File: src/rtl/gtb_event_stamper_if.sv
// rtl/gtb_event_stamper_if.sv - timestamp read-port interface for gtb_event_stamper
//
// Purpose: carries the first-word-fall-through read port of the event stamper.
// Ports (signals):
//   ts_valid  head entry present              (master -> slave)
//   ts_time   64-bit timestamp of head entry  (master -> slave)
//   ts_mask   N_EVT channel mask of head      (master -> slave)
//   ts_ready  consumer accepts head entry     (slave  -> master)
// N_EVT must match the N_EVT of the stamper it is connected to.

interface gtb_event_stamper_if #(
    parameter int N_EVT = 4
);
    logic             ts_valid;
    logic             ts_ready;
    logic [63:0]      ts_time;
    logic [N_EVT-1:0] ts_mask;

    modport master (
        output ts_valid,
        output ts_time,
        output ts_mask,
        input  ts_ready
    );

    modport slave (
        input  ts_valid,
        input  ts_time,
        input  ts_mask,
        output ts_ready
    );
endinterface

File: src/rtl/gtb_event_stamper.sv
// rtl/gtb_event_stamper.sv - rising-edge event timestamper with FWFT queue
//
// Purpose: synchronizes N_EVT asynchronous event lines, detects rising edges,
// tags each edge set with the GTB time count and queues it in a FWFT FIFO.
// Ports:
//   clk, reset   system clock, synchronous active-high reset
//   time_cnt     64-bit GTB time count (clk domain)
//   evt_in       asynchronous event lines
//   enable       gates edge detection (sync chains keep running)
//   clear_ovf    pulse: clears ovf_cnt / ovf_flag
//   ts_if        read port (ts_valid/ts_ready/ts_time/ts_mask), master side
//   fifo_count   occupancy 0..FIFO_DEPTH
//   ovf_flag     sticky drop indicator
//   ovf_cnt      saturating dropped-entry count

module gtb_event_stamper #(
    parameter int N_EVT       = 4,
    parameter int FIFO_DEPTH  = 16,
    parameter int SYNC_STAGES = 2
) (
    input  logic                        clk,
    input  logic                        reset,
    input  logic [63:0]                 time_cnt,
    input  logic [N_EVT-1:0]            evt_in,
    input  logic                        enable,
    input  logic                        clear_ovf,
    gtb_event_stamper_if.master         ts_if,
    output logic [$clog2(FIFO_DEPTH):0] fifo_count,
    output logic                        ovf_flag,
    output logic [15:0]                 ovf_cnt
);

    localparam int AW = $clog2(FIFO_DEPTH);
    localparam int EW = 64 + N_EVT;
    localparam logic [2:0] ARM_LAST = 3'(SYNC_STAGES);

    logic [N_EVT-1:0] sync_q [SYNC_STAGES];
    logic [N_EVT-1:0] sync_d [SYNC_STAGES];
    logic [N_EVT-1:0] prev_q, prev_d;
    logic [2:0]       arm_cnt_q, arm_cnt_d;
    logic             armed_q, armed_d;

    logic [AW:0]      wr_ptr_q, wr_ptr_d;
    logic [AW:0]      rd_ptr_q, rd_ptr_d;
    logic [EW-1:0]    mem_q [FIFO_DEPTH];
    logic [EW-1:0]    mem_d [FIFO_DEPTH];

    logic             ts_valid_q, ts_valid_d;
    logic [63:0]      ts_time_q, ts_time_d;
    logic [N_EVT-1:0] ts_mask_q, ts_mask_d;

    logic             ovf_flag_q, ovf_flag_d;
    logic [15:0]      ovf_cnt_q, ovf_cnt_d;

    logic [N_EVT-1:0] rise;
    logic             push, pop, full, accept, drop;
    logic [EW-1:0]    head_d;

    always_comb begin
        sync_d[0] = evt_in;
        for (int k = 1; k < SYNC_STAGES; k++) begin
            sync_d[k] = sync_q[k-1];
        end
        prev_d = sync_q[SYNC_STAGES-1];

        // Arming covers the window in which a line held high through reset
        // release would otherwise look like a fresh edge.
        arm_cnt_d = arm_cnt_q;
        armed_d   = armed_q;
        if (!armed_q) begin
            arm_cnt_d = arm_cnt_q + 3'd1;
            if (arm_cnt_q == ARM_LAST) begin
                armed_d = 1'b1;
            end
        end

        rise = sync_q[SYNC_STAGES-1] & ~prev_q & {N_EVT{enable & armed_q}};
        push = |rise;
        pop  = ts_valid_q & ts_if.ts_ready;
        full = (wr_ptr_q[AW-1:0] == rd_ptr_q[AW-1:0]) && (wr_ptr_q[AW] != rd_ptr_q[AW]);

        // A pop in the same cycle frees the slot, so a full FIFO still accepts.
        accept = push & (~full | pop);
        drop   = push & full & ~pop;

        mem_d = mem_q;
        if (accept) begin
            mem_d[wr_ptr_q[AW-1:0]] = {time_cnt, rise};
        end
        wr_ptr_d = wr_ptr_q + {{AW{1'b0}}, accept};
        rd_ptr_d = rd_ptr_q + {{AW{1'b0}}, pop};

        // Head register is loaded from the post-write memory image so an entry
        // written into an empty FIFO is presented on the very next cycle.
        head_d     = mem_d[rd_ptr_d[AW-1:0]];
        ts_valid_d = (wr_ptr_d != rd_ptr_d);
        ts_time_d  = ts_valid_d ? head_d[EW-1:N_EVT] : 64'd0;
        ts_mask_d  = ts_valid_d ? head_d[N_EVT-1:0]  : '0;

        ovf_flag_d = ovf_flag_q;
        ovf_cnt_d  = ovf_cnt_q;
        if (drop) begin
            ovf_flag_d = 1'b1;
            if (clear_ovf) begin
                ovf_cnt_d = 16'd1;
            end else if (ovf_cnt_q != 16'hFFFF) begin
                ovf_cnt_d = ovf_cnt_q + 16'd1;
            end
        end else if (clear_ovf) begin
            ovf_flag_d = 1'b0;
            ovf_cnt_d  = 16'd0;
        end
    end

    always_ff @(posedge clk) begin
        if (reset) begin
            for (int k = 0; k < SYNC_STAGES; k++) begin
                sync_q[k] <= '0;
            end
            prev_q     <= '0;
            arm_cnt_q  <= 3'd0;
            armed_q    <= 1'b0;
            wr_ptr_q   <= '0;
            rd_ptr_q   <= '0;
            ts_valid_q <= 1'b0;
            ts_time_q  <= 64'd0;
            ts_mask_q  <= '0;
            ovf_flag_q <= 1'b0;
            ovf_cnt_q  <= 16'd0;
        end else begin
            for (int k = 0; k < SYNC_STAGES; k++) begin
                sync_q[k] <= sync_d[k];
            end
            prev_q     <= prev_d;
            arm_cnt_q  <= arm_cnt_d;
            armed_q    <= armed_d;
            wr_ptr_q   <= wr_ptr_d;
            rd_ptr_q   <= rd_ptr_d;
            ts_valid_q <= ts_valid_d;
            ts_time_q  <= ts_time_d;
            ts_mask_q  <= ts_mask_d;
            ovf_flag_q <= ovf_flag_d;
            ovf_cnt_q  <= ovf_cnt_d;
        end
    end

    // Storage needs no reset: the pointers define which entries are live.
    always_ff @(posedge clk) begin
        mem_q <= mem_d;
    end

    assign ts_if.ts_valid = ts_valid_q;
    assign ts_if.ts_time  = ts_time_q;
    assign ts_if.ts_mask  = ts_mask_q;
    assign fifo_count     = wr_ptr_q - rd_ptr_q;
    assign ovf_flag       = ovf_flag_q;
    assign ovf_cnt        = ovf_cnt_q;

endmodule

File: src/flat_wrapper.sv
// flat-port wrapper written by rule: the top's interface ports become plain ports
module gtb_event_stamper_flat 
#(
    parameter int N_EVT       = 4,
    parameter int FIFO_DEPTH  = 16,
    parameter int SYNC_STAGES = 2
)
  (clk, reset, time_cnt, evt_in, enable, clear_ovf, fifo_count, ovf_flag, ovf_cnt, ts_if_ts_valid, ts_if_ts_time, ts_if_ts_mask, ts_if_ts_ready);
  gtb_event_stamper_if #(.N_EVT(N_EVT)) ts_if_i ();
  input  logic clk;
  input  logic reset;
  input  logic [63:0] time_cnt;
  input  logic [N_EVT-1:0] evt_in;
  input  logic enable;
  input  logic clear_ovf;
  output logic [$clog2(FIFO_DEPTH):0] fifo_count;
  output logic ovf_flag;
  output logic [15:0] ovf_cnt;
  output wire logic [$bits(ts_if_i.ts_valid)-1:0] ts_if_ts_valid;
  output wire logic [$bits(ts_if_i.ts_time)-1:0] ts_if_ts_time;
  output wire logic [$bits(ts_if_i.ts_mask)-1:0] ts_if_ts_mask;
  input wire logic [$bits(ts_if_i.ts_ready)-1:0] ts_if_ts_ready;
  assign ts_if_ts_valid = ts_if_i.ts_valid;
  assign ts_if_ts_time = ts_if_i.ts_time;
  assign ts_if_ts_mask = ts_if_i.ts_mask;
  assign ts_if_i.ts_ready = ts_if_ts_ready;
  gtb_event_stamper #(.N_EVT(N_EVT), .FIFO_DEPTH(FIFO_DEPTH), .SYNC_STAGES(SYNC_STAGES)) u_core (.clk(clk), .reset(reset), .time_cnt(time_cnt), .evt_in(evt_in), .enable(enable), .clear_ovf(clear_ovf), .ts_if(ts_if_i), .fifo_count(fifo_count), .ovf_flag(ovf_flag), .ovf_cnt(ovf_cnt));
endmodule
File: config.mk
export PLATFORM = ihp-sg13g2
export DESIGN_NAME = gtb_event_stamper_flat
export DESIGN_NICKNAME = d
export VERILOG_FILES = /design/src/rtl/gtb_event_stamper_if.sv /design/src/rtl/gtb_event_stamper.sv /design/src/flat_wrapper.sv
export SDC_FILE = /design/constraint.sdc
export NUM_CORES = 2
export LEC_CHECK = 0
export BUFFER_PORTS_ARGS = -buffer_cell sg13g2_buf_2
export CORE_ASPECT_RATIO = 1.2
export CORE_UTILIZATION = 50
export CTS_CLUSTER_DIAMETER = 40
export DETAILED_ROUTE_END_ITERATION = 8
export PLACE_DENSITY = 0.68
export REMOVE_ABC_BUFFERS = 1
export SETUP_SLACK_MARGIN = 0.4
export SYNTH_ARGS = -nofsm -noshare
export SYNTH_HDL_FRONTEND = slang
export SYNTH_SLANG_ARGS = --single-unit
File: constraint.sdc
create_clock -name clk -period 3.6 [get_ports clk]
set_input_delay 0.54 -clock clk [delete_from_list [all_inputs] [get_ports clk]]
set_output_delay 0.54 -clock clk [all_outputs]
set_load 0.05 [all_outputs]
==> results.cfg <==
[outcome]
outcome = complete, but fails checks
violations = max-fanout violations

[power_and_ir_drop]
peakVddDrop_v = 0.00988
leakage_nw = 6290
power.density_nw_per_um2 = 295
total_power_mw = 41.2

[layout]
multi_input_area_sq_um = 42300
layout-drive-gt1-share_pct = 8.47
mostFrequentLayoutCells = dfrbpq_1 (1200), tiehi (1200), nand2_1 (1056)
nets = 8740
seqCellArea_sq_um = 58800
fin_util_pct = 62.0
area_growth_syn_to_layout_pct = 22.6
nFillCells = 11400

[grt]
first_global_vias = 53200
grt_start_max_net_pins = 17
grt_overflow = 0
grt_pass1_wl_mm = 412
grt_usage_pct = 13.5
antenna_found_initial = 1

[floorplanning]
nWellTaps = 0
die-area_sq_um = 263000
pin_count = 164
die_y_um = 558
die_w_um = 471
num_rows = 137
start_util_pct = 50.5
core_area_sq_um = 225000

[timing]
max_freq_mhz = 335
drv_fanout = 1
fin_setup_tns_ps = 0
whs_ps = 255
fin_ws_ps = 613
period_minus_slack_ps = 2990
finalCritPeriodShare_pct = 83.0
clock_skew_ps = 24.1
maxSlewViolCount = 0
hold_viol_final = 0
relSlewSlack_pct = 60.4
rsz0062_at_grt = false
tightest_slew_ps = 992
setup_viol = 0

[setup_path]
reg2reg_to = u_core.ts_if.ts_time[5]$_SDFF_PP0_
crit_path_end_kind = register
worstReg2RegStart = u_core.rd_ptr_q[0]$_SDFF_PP0_
path_class = reg -> reg
crit_end = u_core.ts_if.ts_time[5]$_SDFF_PP0_
crit_required_ps = 3890
startpoint_type = register
cp.arrival_ps = 3280
path_max_fanout = 8
reg2reg_depth = 11
r2r_slack_ps = 610
startpoint = u_core.rd_ptr_q[0]$_SDFF_PP0_

[clock_network]
cts-buffers-inserted = 312
cts_tree = built
hold_buffers = 0
clock_path_buffers = 4
cts-root-buf = buf_16
path_clk_slew_ps = 20
cts_sinks = 1200
clkLatencyLatePin_ps = 440
htree_levels = 6

[detailed_routing]
ant_nets = 0
viasPerCell = 6.37
route.vias.total = 56300
wl_mm = 282
drt_iter0_markers = 4785
routedWlPerCell_um = 31.9
dr.pass1.iters = 5
drc = 0

[logic_synthesis]
syn_inst = 6817
netlist_area_sq_um = 114000
synth_comb_area_leader = compound AO/OA/AOI/OAI gates
yosys.area_share.simple_pct = 13.6
syn-mean-instance-area_sq_um = 16.7
synth.mux.area_fraction_pct = 3.78
ys_ff_latch = 1200
synth-compound-area-share_pct = 19.3
yosys.area_share.xor_xnor_pct = 0.484
seq_area_frac_synth_pct = 51.6
yosysUniqueCellTypes = 38
yosysWarnings = 1

[min_path]
hold_class = reg -> reg

[placement]
gp_congestion = 0.509
io_buffers = 163
place_hpwl_mm = 217
place_ws_ps = 314

[job]
drv_cap = 0
-- cells in the mapped netlist (all sizes together) --
cell type,n,area (sq um)
a21o,139,1770
a21oi,178,1740
a221oi,394,5720
a22oi,316,3430
and2,31,281
and3,34,432
and4,73,1060
buf,757,8900
dfrbpq,1200,58800
inv,716,3900
mux2,235,4260
mux4,1,38.1
nand2,1063,7740
nand2b,158,1430
nand3,196,1780
nand3b,4,50.8
nand4,20,218
nor2,90,657
nor2b,35,318
nor3,23,209
nor4,44,751
o21ai,1029,9340
or2,9,81.6
or3,3,39.9
or4,30,435
tiehi,1,7.26
xnor2,21,305
xor2,17,247
-- routing by layer --
metal	part of all wire (%)	track usage, %	routed length (um)	vias up
Metal1	-	-	-	27100
Metal2	50	34.3	141000	26400
Metal3	40	19.7	114000	2790
Metal4	9.4	1.55	26600	38
Metal5	0.086	0	241	-
-- report_power, final --
group	internal, mW	total [mW]	switching (mW)
Sequential	18.6	18.7	0.138
Clock	14.9	20.6	5.69
Combinational	0.616	1.83	1.21
-- worst max-delay path, stage by stage (launching register included) --
cell and delay (ps):
dfrbpq_1 180, buf_1 180, nand3_1 300, xnor2_1 190, buf_1 240, buf_1 280, a21oi_2 450, buf_1 310
a221oi_1 150, a21o_1 170, nor4_1 260, a21oi_1 140
-- cell families after synthesis --
logic type,after synthesis
DFF,1200
and+or+nand+nor,1813
other,1
AOI/OAI and AO/OA,2056
xor gates and xnor gates,38
buffers and inverters,1473
muxes,236
-- final cells by class --
cell class	instances	area share, %
clock buffer	381	11.9
tie	1200	6.23
clock inverter	106	0.562
timing repair buffer	1094	6.11
sequential	1200	42.1
antenna	1	0.00390
multi-input combinational	4143	30.3
inverter	716	2.79
-- what timing repair did --
action / 4_1_cts / 5_1_grt
setup buffers: 0 / 18
resized for setup: 0 / 2
setup endpoints to repair: 0 / 47
-- per-stage QoR --
step,cell area (sq um),cells
after global placement,122000,8335
final,140000,8841
after global routing,140000,8840
after floorplan,114000,7259
after detailed placement,122000,8335
after CTS,140000,8822
-- flip-flops by register name (all words and copies together) (netlist names) --
name	cells
u_core.mem_q	1088
u_core.ts_if.ts_time	64
u_core.ovf_cnt	16
u_core.sync_q	8
u_core.rd_ptr_q	5
u_core.wr_ptr_q	5
u_core.prev_q	4
u_core.ts_if.ts_mask	4
u_core.arm_cnt_q	3
u_core.armed_q	1
u_core.ovf_flag	1
u_core.ts_if.ts_valid	1
-- how the worst min path moves through the flow --
stage | from | end | slack [ps] | cells past startpoint
after floorplan | u_core.sync_q[0][0]$_SDFF_PP0_ | u_core.sync_q[0][4]$_SDFF_PP0_ | 240 | 1
after global placement | u_core.sync_q[0][0]$_SDFF_PP0_ | u_core.sync_q[0][4]$_SDFF_PP0_ | 250 | 1
after detailed placement | u_core.sync_q[0][1]$_SDFF_PP0_ | u_core.sync_q[0][5]$_SDFF_PP0_ | 250 | 1
after CTS | evt_in[3] | u_core.sync_q[0][3]$_SDFF_PP0_ | 160 | 2
after global routing | evt_in[2] | u_core.sync_q[0][2]$_SDFF_PP0_ | 100 | 2
final | u_core.sync_q[0][0]$_SDFF_PP0_ | u_core.sync_q[0][4]$_SDFF_PP0_ | 250 | 1
No activity file was read; power rests on OpenSTA's default activity.
